<file path="src/rtl/phy_rx_pkg.sv">
// Shared types and defaults for the two-lane PHY RX alignment controller.
package phy_rx_pkg;

    localparam logic [7:0] COM_SYM_DEF = 8'hBC;

    typedef enum logic [2:0] {
        ST_IDLE   = 3'd0,
        ST_ALIGN  = 3'd1,
        ST_DESKEW = 3'd2,
        ST_ACTIVE = 3'd3,
        ST_ERROR  = 3'd4
    } top_st_e;

    typedef enum logic [1:0] {
        LN_SEARCH  = 2'd0,
        LN_LOCKING = 2'd1,
        LN_LOCKED  = 2'd2
    } lane_st_e;

endpackage

</file>
<file path="src/rtl/phy_rx_lane_align.sv">
// Per-lane COM hunter: finds byte alignment and tracks byte boundaries.
module phy_rx_lane_align
    import phy_rx_pkg::*;
#(
    parameter logic [7:0] COM_SYM   = COM_SYM_DEF,
    parameter int         COM_COUNT = 4
) (
    input  logic clk_i,
    input  logic rst_ni,
    input  logic en_i,
    input  logic restart_i,
    input  logic data_i,
    output logic lock_o,
    output logic bnd_o
);

    lane_st_e   st_q, st_d;
    logic [7:0] sr_q, sr_d;
    logic [2:0] bit_q, bit_d;
    logic [3:0] com_q, com_d;
    logic       hit;

    assign sr_d = {sr_q[6:0], data_i};
    assign hit  = (sr_q == COM_SYM);

    always_ff @(posedge clk_i or negedge rst_ni) begin
        if (!rst_ni) begin
            st_q  <= LN_SEARCH;
            sr_q  <= '0;
            bit_q <= '0;
            com_q <= '0;
        end else begin
            st_q  <= st_d;
            sr_q  <= sr_d;
            bit_q <= bit_d;
            com_q <= com_d;
        end
    end

    always_comb begin
        st_d  = st_q;
        bit_d = bit_q + 3'd1;
        com_d = com_q;
        if (!en_i || restart_i) begin
            st_d  = LN_SEARCH;
            bit_d = '0;
            com_d = '0;
        end else begin
            unique case (st_q)
                LN_SEARCH: begin
                    bit_d = '0;
                    if (hit) begin
                        com_d = 4'd1;
                        st_d  = (COM_COUNT == 1) ? LN_LOCKED
                                                 : LN_LOCKING;
                    end
                end
                LN_LOCKING: begin
                    // bit_q==7 means sr_q holds a complete aligned byte
                    if (bit_q == 3'd7) begin
                        if (hit) begin
                            com_d = com_q + 4'd1;
                            if (com_q + 4'd1 == 4'(COM_COUNT))
                                st_d = LN_LOCKED;
                        end else begin
                            com_d = '0;
                            st_d  = LN_SEARCH;
                        end
                    end
                end
                LN_LOCKED: ;
                default: st_d = LN_SEARCH;
            endcase
        end
    end

    always_comb begin
        lock_o = (st_q == LN_LOCKED);
        bnd_o  = (st_q != LN_SEARCH) && (bit_q == 3'd0);
    end

endmodule

</file>
<file path="src/rtl/phy_rx_align_ctrl.sv">
// Two-lane RX alignment: per-lane lock, skew measurement, deskew setup
// and reception enable.
module phy_rx_align_ctrl
    import phy_rx_pkg::*;
#(
    parameter logic [7:0] COM_SYM   = COM_SYM_DEF,
    parameter int         COM_COUNT = 4,
    parameter int         MAX_SKEW  = 7,
    parameter int         DEPTH_W   = 3
) (
    input  logic               clk_32f,
    input  logic               reset,
    input  logic               rx_en,
    input  logic               data_in_0,
    input  logic               data_in_1,
    output logic [1:0]         lane_lock,
    output logic               deskew_lane,
    output logic [DEPTH_W-1:0] deskew_depth,
    output logic               rx_active,
    output logic               byte_tick,
    output logic               align_err
);

    localparam logic [DEPTH_W:0] SKEW_LIM = (DEPTH_W+1)'(MAX_SKEW);

    top_st_e            st_q, st_d;
    logic               early_q, early_d;
    logic [DEPTH_W-1:0] skew_q, skew_d;
    logic               dl_q, dl_d;
    logic [DEPTH_W-1:0] dd_q, dd_d;
    logic [DEPTH_W:0]   skew_nx;
    logic               restart;
    logic [1:0]         bnd;

    phy_rx_lane_align #(
        .COM_SYM   (COM_SYM),
        .COM_COUNT (COM_COUNT)
    ) u_lane0 (
        .clk_i     (clk_32f),
        .rst_ni    (reset),
        .en_i      (rx_en),
        .restart_i (restart),
        .data_i    (data_in_0),
        .lock_o    (lane_lock[0]),
        .bnd_o     (bnd[0])
    );

    phy_rx_lane_align #(
        .COM_SYM   (COM_SYM),
        .COM_COUNT (COM_COUNT)
    ) u_lane1 (
        .clk_i     (clk_32f),
        .rst_ni    (reset),
        .en_i      (rx_en),
        .restart_i (restart),
        .data_i    (data_in_1),
        .lock_o    (lane_lock[1]),
        .bnd_o     (bnd[1])
    );

    assign skew_nx = {1'b0, skew_q} + 1'b1;

    always_ff @(posedge clk_32f or negedge reset) begin
        if (!reset) begin
            st_q    <= ST_IDLE;
            early_q <= 1'b0;
            skew_q  <= '0;
            dl_q    <= 1'b0;
            dd_q    <= '0;
        end else begin
            st_q    <= st_d;
            early_q <= early_d;
            skew_q  <= skew_d;
            dl_q    <= dl_d;
            dd_q    <= dd_d;
        end
    end

    always_comb begin
        st_d    = st_q;
        early_d = early_q;
        skew_d  = skew_q;
        dl_d    = dl_q;
        dd_d    = dd_q;
        if (!rx_en) begin
            st_d = ST_IDLE;
            dl_d = 1'b0;
            dd_d = '0;
        end else begin
            unique case (st_q)
                ST_IDLE: st_d = ST_ALIGN;
                ST_ALIGN: begin
                    if (&lane_lock) begin
                        dl_d = 1'b0;
                        dd_d = '0;
                        st_d = ST_ACTIVE;
                    end else if (|lane_lock) begin
                        early_d = lane_lock[1];
                        skew_d  = '0;
                        st_d    = ST_DESKEW;
                    end
                end
                ST_DESKEW: begin
                    skew_d = skew_q + 1'b1;
                    if (lane_lock[~early_q]) begin
                        dl_d = early_q;
                        dd_d = skew_nx[DEPTH_W-1:0];
                        st_d = ST_ACTIVE;
                    end else if (skew_nx >= SKEW_LIM) begin
                        // a lock next cycle would already be out of range
                        st_d = ST_ERROR;
                    end
                end
                ST_ACTIVE: ;
                ST_ERROR: begin
                    dl_d = 1'b0;
                    dd_d = '0;
                    st_d = ST_ALIGN;
                end
                default: st_d = ST_IDLE;
            endcase
        end
    end

    always_comb begin
        rx_active    = (st_q == ST_ACTIVE);
        align_err    = (st_q == ST_ERROR);
        restart      = align_err;
        deskew_lane  = dl_q;
        deskew_depth = dd_q;
        byte_tick    = rx_active && bnd[~dl_q];
    end

endmodule

</file>
<file path="config.mk">
export PLATFORM = asap7
export DESIGN_NAME = phy_rx_align_ctrl
export DESIGN_NICKNAME = d
export VERILOG_FILES = /design/src/rtl/phy_rx_pkg.sv /design/src/rtl/phy_rx_lane_align.sv /design/src/rtl/phy_rx_align_ctrl.sv
export SDC_FILE = /design/constraint.sdc
export NUM_CORES = 1
export LEC_CHECK = 0
export BUFFER_PORTS_ARGS = -buffer_cell BUFx2_ASAP7_75t_R
export CORE_MARGIN = 1.5
export CORE_UTILIZATION = 35
export CORNER = WC
export CTS_CLUSTER_DIAMETER = 15
export CTS_CLUSTER_SIZE = 10
export DETAILED_ROUTE_END_ITERATION = 12
export REMOVE_ABC_BUFFERS = 1
export SYNTH_ARGS = -nofsm -noshare
export SYNTH_HDL_FRONTEND = slang
export SYNTH_SLANG_ARGS = --single-unit
</file>
<file path="constraint.sdc">
# times in ps, capacitances in fF
create_clock -name clk_32f -period 525 [get_ports clk_32f]
set_input_delay 52.5 -clock clk_32f [delete_from_list [all_inputs] [get_ports clk_32f]]
set_output_delay 52.5 -clock clk_32f [all_outputs]
set_load 2 [all_outputs]
</file>
Yosys cells after proc, flatten, opt, wreduce, memory -nomap -nowiden
Cells that the tools add are included.
{"block": "classes", "n_div": 0, "n_eq_ne": 30, "add_sub_neg": 6, "shift": 0, "mux": 47, "bitwise": 3, "order_cmp": 3, "reduce_logical": 26, "n_mul": 0}
{"op": "3-bit two-way mux", "count": 14}
{"op": "4-bit two-way mux", "count": 8}
{"op": "2-bit two-way mux", "count": 10}
{"op": "8-bit equality test (second input constant)", "count": 2}
{"op": "4-bit inequality test (second input constant)", "count": 4}
{"op": "4-bit case mux with 2 select lines", "count": 2}
{"op": "4-bit AND reduction", "count": 4}
{"op": "2-bit case mux with 3 select lines", "count": 2}
{"op": "3-bit case mux with 4 select lines", "count": 1}
{"op": "3-bit AND reduction", "count": 4}
{"op": "2-bit inequality test (second input constant)", "count": 5}
{"op": "3-bit by 1-bit adder with 3-bit output (second input constant)", "count": 3}
{"op": "3-bit equality test (second input constant)", "count": 3}
{"op": "3-bit zero test", "count": 3}
{"op": "3-bit case mux with 3 select lines", "count": 1}
{"op": "4-bit by 1-bit adder with 4-bit output (second input constant)", "count": 2}
{"op": "4-bit by 3-bit equality test with 1-bit output (second input constant)", "count": 2}
{"op": "1-bit two-way mux", "count": 7}
{"op": "3-bit by 2-bit equality test with 1-bit output (second input constant)", "count": 2}
{"op": "3-bit by 1-bit inequality test with 1-bit output (second input constant)", "count": 2}
{"op": "3-bit by 2-bit inequality test with 1-bit output (second input constant)", "count": 2}
{"op": "3-bit inequality test (second input constant)", "count": 2}
{"op": "3-bit case mux with 2 select lines", "count": 1}
{"op": "2-bit nonzero test", "count": 3}
{"op": "16 further kinds", "count": 26}
{"block": "totals", "rom_bits": 0, "register_bits": 45, "output_inout_bits": 9, "memories": 0, "in_bits": 5, "latchBits": 0, "word_cells": 128, "ram_bits": 0}

Longest topological paths before layout
Gate-level depths: netlist of run 1.
{"block": "depth", "word_depth": 7, "depth_mapped": 7, "mapped_depth_nobuf": 6}

Modules after synthesis
From an unflattened synthesis of run 1, not the netlist that was laid out.
{"block": "unflattened", "hier_cells": 240, "hier_area_um2": 35.050}
{"module": "phy_rx_lane_align at u_lane1", "instances": 1, "cells_per_inst": 79, "area_per_inst_um2": 12.320, "seq_area_each_um2": 6.444}
{"module": "phy_rx_lane_align at u_lane0", "instances": 1, "cells_per_inst": 77, "area_per_inst_um2": 12.014, "seq_area_each_um2": 6.444}
{"module": "phy_rx_align_ctrl", "instances": 1, "cells_per_inst": 84, "area_per_inst_um2": 10.716, "seq_area_each_um2": 4.170}

Worst setup path after synthesis of run 1
No wires, ideal clock.
{"block": "synth_path", "path_kind": "register -> register", "startpoint": "reg u_lane0.st_q[0]", "endpoint": "reg u_lane0.com_q[3]", "stages_incl_launch_ff": 7, "synth_period_minus_slack_ps": 414.2, "required_time_ps": 489.4, "setup_ps": 35.6, "n_path_buf": 1, "t_arrival_ps": 378.6, "setup_slack_ps": 110.8, "cell_sequence": "DFFASRHQNx1 BUFx6f OR4x1 OA221x2 OA31x2 OR4x1 NAND2x2"}
{"block": "synth_between", "elab_chain_len": 3, "elab_cells_between_ends": 8, "classes_between": "eq/ne (3); mux (2); reduce/logical (3)"}
{"item": "from (decl)", "line": "phy_rx_lane_align.sv:17", "rtl": "lane_st_e st_q, st_d;"}
{"item": "from (signal assigned)", "line": "phy_rx_lane_align.sv:33", "rtl": "st_q <= st_d;"}
{"item": "2-bit by 1-bit equality test with 1-bit output or 2-bit zero test (tied branches)", "line": "phy_rx_lane_align.sv:49", "rtl": "unique case (st_q)"}
{"item": "3-bit by 1-bit inequality test with 1-bit output (no source line) (tied with other cells)"}
{"item": "3-bit AND reduction (no source line) or 4-bit two-way mux (tied branches)"}
{"item": "to (signal assigned)", "line": "phy_rx_lane_align.sv:36", "rtl": "com_q <= com_d;"}
{"item": "to (decl)", "line": "phy_rx_lane_align.sv:20", "rtl": "logic [3:0] com_q, com_d;"}
Several ways; a longest one is shown, not always the timed one.
A chain may end at the register's enable or synchronous reset.

Worst setup path after layout of run 1
{"block": "layout_path", "startpoint": "reg u_lane0.st_q[1]", "endpoint": "out byte_tick"}
{"block": "layout_between", "elab_chain_len": 5}
{"item": "2-bit nonzero test", "line": "phy_rx_lane_align.sv:79", "rtl": "bnd_o = (st_q != LN_SEARCH) && (bit_q == 3'd0);"}
{"item": "1-bit logical AND", "line": "phy_rx_lane_align.sv:79"}
{"item": "1-bit two-way mux (implied by the code) (2 in series)", "line": "phy_rx_align_ctrl.sv:131", "rtl": "byte_tick = rx_active && bnd[~dl_q];"}
{"item": "1-bit logical AND", "line": "phy_rx_align_ctrl.sv:131"}
{"item": "to (decl)", "line": "phy_rx_align_ctrl.sv:20", "rtl": "output logic byte_tick,"}
No other way between the ends. The select of a mux whose other input is x is not followed.

==> implementation parameters, run 1 <==
Parameter                              Value

Worst setup path
  Endpoint of the worst register-to-register path ... deskew_depth[0]$_DFFE_PN0P_
  Worst endpoint required time ... ~470 ps
  Reg-to-reg setup timing slack ... 71 ps
  R2r worst-path depth ... 5
  Kind of start point of the critical path ... flip-flop
  Critical path arrival ... 443 ps
  Worst Setup Path Type ... reg2out
  CP endpoint kind ... output pin
  Crit Reg-Reg Startpoint ... u_lane0.st_q[0]$_DFFE_PN0P_
  Maximum fanout count along the critical path ... 10

Placement
  Number of instances in the placed design ... 368
  GPL Wtd Cong ... 0.5389
  I/O Buffers ... 13
  Detailed Place HPWL ... 490.9 um

Die
  Die height ... approximately 13 um
  Boundary Pins ... 14
  Die Width ... 13.04 um
  Effective utilization at floorplan ... around 36%
  Core Footprint ... 97.10 um^2
  Total number of placement rows ... 36
  Die ar. ... about 170 um^2

Detailed routing
  Total routed wirelength ... 643 um
  Routed length on M4 ... 44 um
  M3 routed WL ... ~320 um
  Drc violations ... 0
  Top layer used by detailed routing ... M5
  Total via count in the routed design ... 2458
  Routed len/inst ... 1.679 um
  DRT antenna net count ... 0
  Post-route M2 wirelength ... between 200 and 300 um
  Drt first-iter violations ... 81
  Pre-Repair DR Iteration Count ... 2
  Via density per instance ... 6.418

Logic synthesis
  Area share of the leading cell type in the synthesized netlist ... 48.33%
  Synthesized netlist cell count ... 246
  Distinct cell type count of the synthesized netlist ... 32
  Fraction of the mapped netlist area in compound gates ... 17.43%
  Synthesized-area fraction occupied by adder cells ... 0%
  Synthesized-area fraction occupied by and/or/nand/nor cells ... 24.33%
  Yosys reg bits ... 45
  Leading area contributor after synthesis ... DFFASRHQNx1
  Leading cell types by total area after synthesis ... DFFASRHQNx1, INVx1, OR4x1, AND3x1, OAI21x1
  Share of the yosys chip area belonging to registers ... ~48%
  Cell area after synthesis ... 35.30 um^2
  Post-synthesis xor/xnor area fraction ... 2.272%
  Mean post-synth cell area ... 0.1435 um^2
  Main combinational cell family by area after synthesis ... simple AND/OR/NAND/NOR gates
  Synthesis Warnings ... 1

Timing
  Number of slew-limit violations in the final report ... 0
  Worst hold-check slack ... between 10 and 15 ps
  Remaining max-slew budget at the tightest pin ... 40.97%
  Max Clk Rate ... between 2000 and 2500 MHz
  Final Hold Fails ... 0
  RSZ-0062 raised after global routing ... no
  Setup clock skew after layout ... between 10 and 15 ps
  Tightest Pin Transition ... 188.9 ps
  Final period util ... 94.46%
  Final Setup Violations ... 0
  Post-layout minimum cycle time ... 495.9 ps
  Setup total negative slack ... 0 ps

Global route
  Number of global-route vias before repair ... 2219
  Largest net degree at the start of global routing ... 28
  GRT Overall Usage ... under 10%
  First-pass GRT wire length ... 1045 um
  GRT Residual Overflow ... 0

Clocking
  Register clock-pin slew on the reported worst setup and hold paths ... 67 ps
  Clock Latency Late Sink ... 84 ps
  Clock buffer count from CTS ... 5
  Clock tree from TritonCTS ... built
  Number of levels in the clock H-tree ... 2
  Setup Buffers After CTS ... 0
  Num Clock Sinks ... 45
  Clock root buffer ... BUFx2
  Largest buffer count on any clock path ... 2

Final layout
  Most used cells in the layout excluding fill and tap cells ... DFFASRHQNx1, TIEHIx1, INVx1, BUFx2, AND3x1
  Ant. Diodes ... 0
  Final-stage net count ... roughly 320
  Count of placed standard cells in the final layout, fillers left out ... approximately 380
  Layout cell share with drive strength beyond 1 ... 20.26%
  Synthesis-to-layout area growth ... 15.74%

Power
  Largest voltage drop on the vdd net ... 1.281 mV
  Pleak ... between 300 and 400 nW
  Pwr/cell area ... 4591 mW/mm^2
  Pwr Total ... roughly 0.19 mW

Status
  Outcome ... complete, no violations

Hold path
  Path class of the lowest-slack min-delay path ... in2async

Flow run
  Number of violations of the max-capacitance limit ... 0
## final cells by class
| type | instances | area, um^2 |
|---|---|---|
| multi-input combinational | 149 | 15.54 |
| tap | 72 | 2.100 |
| timing repair buffer | 23 | 1.691 |
| fill | 490 | 56.25 |
| clock inverter | 2 | 0.1604 |
| clock buffer | 6 | 0.5395 |
| tie | 45 | 1.968 |
| inverter | 41 | 1.793 |
| sequential | 45 | 17.06 |
## worst max path at each step
stage | from | end | slack, ps | cells past startpoint
global route | u_lane0.st_q[1]$_DFFE_PN0P_ | byte_tick | 9 | 4
detailed placement | u_lane0.st_q[0]$_DFFE_PN0P_ | deskew_lane$_DFFE_PN0P_ | 85 | 5
floorplan | st_q[1]$_DFFE_PN0P_ | u_lane0.com_q[3]$_DFFE_PN0P_ | 102 | 6
CTS | u_lane0.st_q[1]$_DFFE_PN0P_ | byte_tick | 28 | 4
global placement | u_lane0.st_q[0]$_DFFE_PN0P_ | deskew_depth[2]$_DFFE_PN0P_ | 86 | 5
finish | u_lane0.st_q[1]$_DFFE_PN0P_ | byte_tick | 29 | 4
## per-layer routing
layer	up-vias	global-route usage (%)
M2	1407	11.48
M3	109	9.218
M7	-	0
M4	12	1.446
M6	0	0
M1	930	-
M5	0	0.9016
## synthesized netlist by cell type
master / n
DFFASRHQNx1: 45
INVx1: 41
AND3x1: 18
OR4x1: 16
AO21x1: 13
OAI21x1: 13
AOI21x1: 9
NAND2x1: 9
OR3x1: 9
NOR2x1: 8
AND2x2: 7
BUFx2: 7
OA21x2: 7
OR2x2: 7
AND4x1: 6
AND5x1: 6
AO22x1: 4
XNOR2x2: 3
AO32x1: 2
NAND2x2: 2
OA211x2: 2
XOR2x2: 2
AOI22x1: 1
BUFx3: 1
BUFx4f: 1
BUFx6f: 1
NAND3x1: 1
OA221x2: 1
OA31x2: 1
OAI22x1: 1
OR5x1: 1
TIEHIx1: 1
## through the flow
stage	cell area, um^2	setup WS, ps	util, %
floorplan	36.36	102.0	-
global placement	39.64	86.22	40.83
detailed placement	39.64	85.41	40.83
CTS	40.71	28.32	41.92
global route	40.85	9.023	42.07
finish	40.85	29.11	42.07
## report_power, final
| part | switching (mW) | leakage [nW] | internal (mW) | total [mW] |
|---|---|---|---|---|
| registers | 0.0113 | 96.5 | 0.0668 | 0.0782 |
| clock network | 0.0262 | 10.5 | 0.0142 | 0.0405 |
| logic | 0.0385 | 261 | 0.0301 | 0.0689 |
## cell families after synthesis
logic type,after synthesis
and+or+nand+nor,90
buffers and inverters,51
DFF,45
xor gates and xnor gates,5
other,1
AOI/OAI and AO/OA,54
## sequential cells by signal (all words and copies together), names as in the netlist, 2 cells and up
register / count
u_lane1.com_q: 4
u_lane0.bit_q: 3
skew_q: 3
u_lane1.sr_q: 8
deskew_depth: 3
u_lane1.st_q: 2
u_lane0.com_q: 4
u_lane0.st_q: 2
st_q: 3
u_lane1.bit_q: 3
u_lane0.sr_q: 8
## what timing repair did
item                      CTS  global route
hold endpoints to repair   28             2
resized for setup           0             0
hold buffers                5             2
## worst max-delay path, stage by stage, from the launching register on
cell         delay, ps
DFFASRHQNx1        152
NAND2x1             71
AND5x1              71
OA21x2              33
BUFx2               30
(Power assumes the default switching activity.)
==> inputs of run 2 (changes only) <==
- CTS_BUF_LIST: default -> BUFx4_ASAP7_75t_R BUFx8_ASAP7_75t_R
==> implementation parameters, run 2 (same netlist as run 1, synthesis figures left out) <==
Parameter                              Value

Worst setup path
  Kind of start point of the critical path ... flip-flop
  End point of the critical path ... byte_tick
  R2r worst-path depth ... 5
  Endpoint of the worst register-to-register path ... deskew_depth[0]$_DFFE_PN0P_
  Worst Setup Path Type ... reg2out
  Critical path arrival ... 435 ps
  Maximum fanout count along the critical path ... 10
  Worst endpoint required time ... 473 ps
  Worst setup path start ... u_lane0.st_q[1]$_DFFE_PN0P_
  Reg-to-reg setup timing slack ... a little under 80 ps
  Crit Reg-Reg Startpoint ... u_lane0.st_q[0]$_DFFE_PN0P_
  CP endpoint kind ... output pin

Status
  Outcome ... complete, no violations

Timing
  Setup ws final ... 37.51 ps
  RSZ-0062 raised after global routing ... no
  Setup total negative slack ... 0 ps
  Post-layout minimum cycle time ... 487.5 ps
  Remaining max-slew budget at the tightest pin ... 40.99%
  Final period util ... 92.86%
  Tightest Pin Transition ... between 150 and 200 ps
  Worst hold-check slack ... 12.89 ps
  Number of slew-limit violations in the final report ... 0
  Setup clock skew after layout ... 6.438 ps
  Max Clk Rate ... 2051 MHz
  Final Setup Violations ... 0
  Final Hold Fails ... 0

Placement
  Detailed Place HPWL ... roughly 490 um
  GPL Wtd Cong ... 0.5389
  Post-Place Setup Slack ... 85.41 ps
  Number of instances in the placed design ... 368
  I/O Buffers ... 13
  Total cell area at the placement stage ... 39.64 um^2

Global route
  Largest net degree at the start of global routing ... 28
  First-pass GRT wire length ... 1045 um
  Number of global-route vias before repair ... 2225
  GRT Residual Overflow ... 0
  GRT Overall Usage ... 4.715%

Power
  Largest voltage drop on the vdd net ... 1.179 mV
  Pwr Total ... 0.1936 mW
  Pwr/cell area ... 4740 mW/mm^2
  Pleak ... 370.0 nW

Final layout
  Leading registers by flop count ... u_lane0.sr_q: 8 flops, u_lane1.sr_q: 8 flops
  Synthesis-to-layout area growth ... 15.74%
  Count of placed standard cells in the final layout, fillers left out ... 381
  Fill cells ... roughly 490
  Flip-flop and latch area ... 17.06 um^2
  Area of the multi-input gates ... around 16 um^2
  Design area ... about 41 um^2
  Most used cells in the layout excluding fill and tap cells ... DFFASRHQNx1, TIEHIx1, INVx1, BUFx2, AND3x1
  Final-stage net count ... 313
  Layout cell share with drive strength beyond 1 ... ~20%
  Ant. Diodes ... 0
  Layout Utilization ... 42.07%

Clocking
  Number of levels in the clock H-tree ... 2
  Largest buffer count on any clock path ... 2
  Register clock-pin slew on the reported worst setup and hold paths ... 40 ps
  Count of cells resized by post-cts repair ... 0
  Clock Latency Late Sink ... 83 ps
  Clock root buffer ... BUFx4
  Clock tree from TritonCTS ... built
  Num Clock Sinks ... 45
  Clock buffer count from CTS ... 5

Die
  Die height ... 13.04 um
  Effective utilization at floorplan ... 36.35%
  Total number of placement rows ... 36
  Core Footprint ... between 90 and 100 um^2
  Boundary Pins ... 14
  Die ar. ... about 170 um^2
  Die Width ... about 13 um

Detailed routing
  Total via count in the routed design ... ~2.5k
  DRT antenna net count ... 0
  Drc violations ... 0
  Drt first-iter violations ... between 70 and 80
  Via density per instance ... 6.499
  Routed len/inst ... 1.688 um
  Total routed wirelength ... 643 um
  Pre-Repair DR Iteration Count ... 2

Flow run
  Number of violations of the max-capacitance limit ... 0

Hold path
  Path class of the lowest-slack min-delay path ... in2reg
[run 2: cell count changes in the layout (fill, tap and decap cells not counted)]
cell,change
BUFx4,+5
BUFx2,-7
[run 2: how the worst min path moves through the flow]
stage	depth (start not counted)	from	end
after floorplan	0	reset	deskew_depth[0]$_DFFE_PN0P_
after global placement	1	data_in_0	u_lane0.sr_q[0]$_DFF_PN0_
after detailed placement	1	data_in_0	u_lane0.sr_q[0]$_DFF_PN0_
after CTS	3	rx_en	st_q[1]$_DFFE_PN0P_
after global routing	3	rx_en	st_q[1]$_DFFE_PN0P_
final	3	rx_en	st_q[1]$_DFFE_PN0P_
[run 2: layout make-up]
type,instances,share of cell area (%)
multi-input cells,149,38.04
well taps,72,5.139
tie cells,45,4.818
flip-flops and latches,45,41.76
clock inverters,2,0.3926
inverters,41,4.390
clock buffers,6,1.677
repair buffers,21,3.783
[run 2: routing by layer]
| layer | part of all wire (%) | GRT usage [%] | wire length [um] |
|---|---|---|---|
| M7 | 0 | 0 | 0 |
| M5 | 1.2 | 0.7554 | 8 |
| M4 | 7.5 | 1.517 | 48 |
| M2 | 41 | 11.48 | 263 |
| M3 | 50 | 9.218 | 323 |
| M6 | 0 | 0 | 0 |
[run 2: critical path, cell delays in order (launching register included)]
cell	delay [ps]
DFFASRHQNx1	145
NAND2x1	71
AND5x1	71
OA21x2	33
BUFx2	30
[run 2: report_power, final]
part	switching, mW	internal [mW]
Clock	0.0265	0.0199
Sequential	0.0114	0.0669
Combinational	0.0386	0.0300
[run 2: timing repair]
item                                   in CTS  in global routing
setup buffers                               0                  0
hold buffers                                5                  0
endpoints found under the hold margin      27                  0
==> inputs of run 3 (changes only) <==
- REMOVE_ABC_BUFFERS: 1 -> default
==> implementation parameters, run 3 (same netlist as run 1, synthesis figures left out) <==
Parameter                              Value

Worst setup path
  Reg-to-reg setup timing slack ... between 80 and 90 ps
  Worst Setup Path Type ... reg2out
  Maximum fanout count along the critical path ... 10
  Worst endpoint required time ... 473 ps
  R2r worst-path depth ... 5
  Kind of start point of the critical path ... flip-flop
  CP endpoint kind ... output pin
  Worst setup path start ... u_lane0.st_q[1]$_DFFE_PN0P_
  End point of the critical path ... byte_tick
  Endpoint of the worst register-to-register path ... deskew_depth[0]$_DFFE_PN0P_
  Critical path arrival ... 435 ps
  Crit Reg-Reg Startpoint ... u_lane0.st_q[0]$_DFFE_PN0P_

Placement
  Detailed Place HPWL ... 464.6 um
  Number of instances in the placed design ... 366
  Total cell area at the placement stage ... roughly 39 um^2
  I/O Buffers ... 13
  GPL Wtd Cong ... 0.5538

Detailed routing
  Drc violations ... 0
  Total via count in the routed design ... 2400
  Drt first-iter violations ... 51
  Total routed wirelength ... approximately 610 um
  DRT antenna net count ... 0
  Routed len/inst ... between 1.5 and 2 um
  Via density per instance ... 6.366
  Pre-Repair DR Iteration Count ... 3

Clocking
  Largest buffer count on any clock path ... 2
  Clock Latency Late Sink ... 82 ps
  Clock tree from TritonCTS ... built
  Count of cells resized by post-cts repair ... 0
  Clock buffer count from CTS ... 5
  Number of levels in the clock H-tree ... 2
  Num Clock Sinks ... 45
  Setup Buffers After CTS ... 0
  Register clock-pin slew on the reported worst setup and hold paths ... 39 ps
  Clock root buffer ... BUFx4

Hold path
  Path class of the lowest-slack min-delay path ... in2async

Timing
  Final Hold Fails ... 7
  Post-layout minimum cycle time ... 487.9 ps
  Remaining max-slew budget at the tightest pin ... 40.47%
  Setup clock skew after layout ... between 5 and 6 ps
  Setup total negative slack ... 0 ps
  Final Setup Violations ... 0
  Max Clk Rate ... roughly 2000 MHz
  Worst hold-check slack ... -2.412 ps
  RSZ-0062 raised after global routing ... no
  Final period util ... between 90% and 100%
  Tightest Pin Transition ... approximately 190 ps
  Number of slew-limit violations in the final report ... 0

Global route
  Number of global-route vias before repair ... ~2.1k
  First-pass GRT wire length ... 995 um
  Largest net degree at the start of global routing ... 29
  GRT Residual Overflow ... 0
  GRT Overall Usage ... 4.504%

Final layout
  Count of placed standard cells in the final layout, fillers left out ... 377
  Layout cell share with drive strength beyond 1 ... roughly a fifth
  Final-stage net count ... slightly above 300
  Most used cells in the layout excluding fill and tap cells ... DFFASRHQNx1, TIEHIx1, INVx1, AND3x1, BUFx2
  Ant. Diodes ... 0
  Synthesis-to-layout area growth ... 14.54%
  Leading registers by flop count ... u_lane0.sr_q: 8 flops, u_lane1.sr_q: 8 flops
  Design area ... roughly 40 um^2
  Fill cells ... 505

Die
  Die height ... between 10 and 15 um
  Die ar. ... 170.1 um^2
  Boundary Pins ... 14
  Total number of placement rows ... 36
  Effective utilization at floorplan ... a little over a third
  Die Width ... 13.04 um
  Core Footprint ... between 90 and 100 um^2

Power
  Pleak ... 362.7 nW
  Pwr/cell area ... 4568 mW/mm^2
  Largest voltage drop on the vdd net ... 1.511 mV

Status
  Failing checks ... negative hold slack
  Outcome ... finished with violations

Flow run
  Number of violations of the max-capacitance limit ... 0
[run 3: cell count changes in the layout (fill, tap and decap cells not counted)]
cell   delta
BUFx2     -3
INVx2     +1
BUFx8     -1
INVx4     -1
[run 3: per-layer routing]
metal | track usage, % | vias to the layer above | share of wire [%] | routed length [um]
M1 | - | 919 | - | -
M2 | 11.33 | 1383 | 44 | 269
M3 | 8.165 | 88 | 47 | 285
M4 | 1.541 | 10 | 7.0 | 43
M5 | 1.096 | 0 | 1.8 | 11
M6 | 0 | 0 | 0 | 0
M7 | 0 | - | 0 | 0
[run 3: what timing repair did]
| action | in CTS | in global routing |
|---|---|---|
| setup endpoints to repair | 0 | 0 |
| endpoints found under the hold margin | 2 | 0 |
| hold buffers | 4 | 0 |
[run 3: how the worst min path moves through the flow]
stage                                   end  depth (start not counted)  slack (ps)
3_3_place_gp      u_lane1.sr_q[0]$_DFF_PN0_                          1          59
3_5_place_dp      u_lane1.sr_q[0]$_DFF_PN0_                          1          59
6_report       u_lane0.com_q[1]$_DFFE_PN0P_                          1          -2
2_1_floorplan   deskew_depth[0]$_DFFE_PN0P_                          0          24
4_1_cts        u_lane0.com_q[1]$_DFFE_PN0P_                          1           2
5_1_grt        u_lane0.com_q[1]$_DFFE_PN0P_                          1           2
[run 3: final cells by class]
class	count	area (um^2)	area share (%)
repair buffers	18	1.327	3.282
clock inverters	2	0.1312	0.3246
clock buffers	5	0.5103	1.262
flip-flops and latches	45	17.06	42.19
inverters	41	1.793	4.436
tie cells	45	1.968	4.868
well taps	72	2.100	5.193
multi-input cells	149	15.54	38.44
[run 3: worst max-delay path, cell delays in order, from the launching register on]
cell         delay [ps]
DFFASRHQNx1         146
NAND2x1              74
AND5x1               71
OA21x2               33
BUFx2                30
[run 3: report_power, final]
part | switching (mW) | leakage (nW) | internal (mW) | total (mW)
registers | 0.0116 | 96.5 | 0.0670 | 0.0787
clock network | 0.0251 | 10.0 | 0.0146 | 0.0396
logic | 0.0367 | 256 | 0.0294 | 0.0664
[run 3: through the flow]
stage	setup slack (ps)	power, mW	utilization [%]
3_3_place_gp	84.01	0.1463	40.68
2_1_floorplan	110.8	0.1373	-
6_report	37.09	0.1847	41.64
3_5_place_dp	81.71	0.1465	40.68
4_1_cts	38.59	0.1858	41.64
5_1_grt	27.27	0.1924	41.64
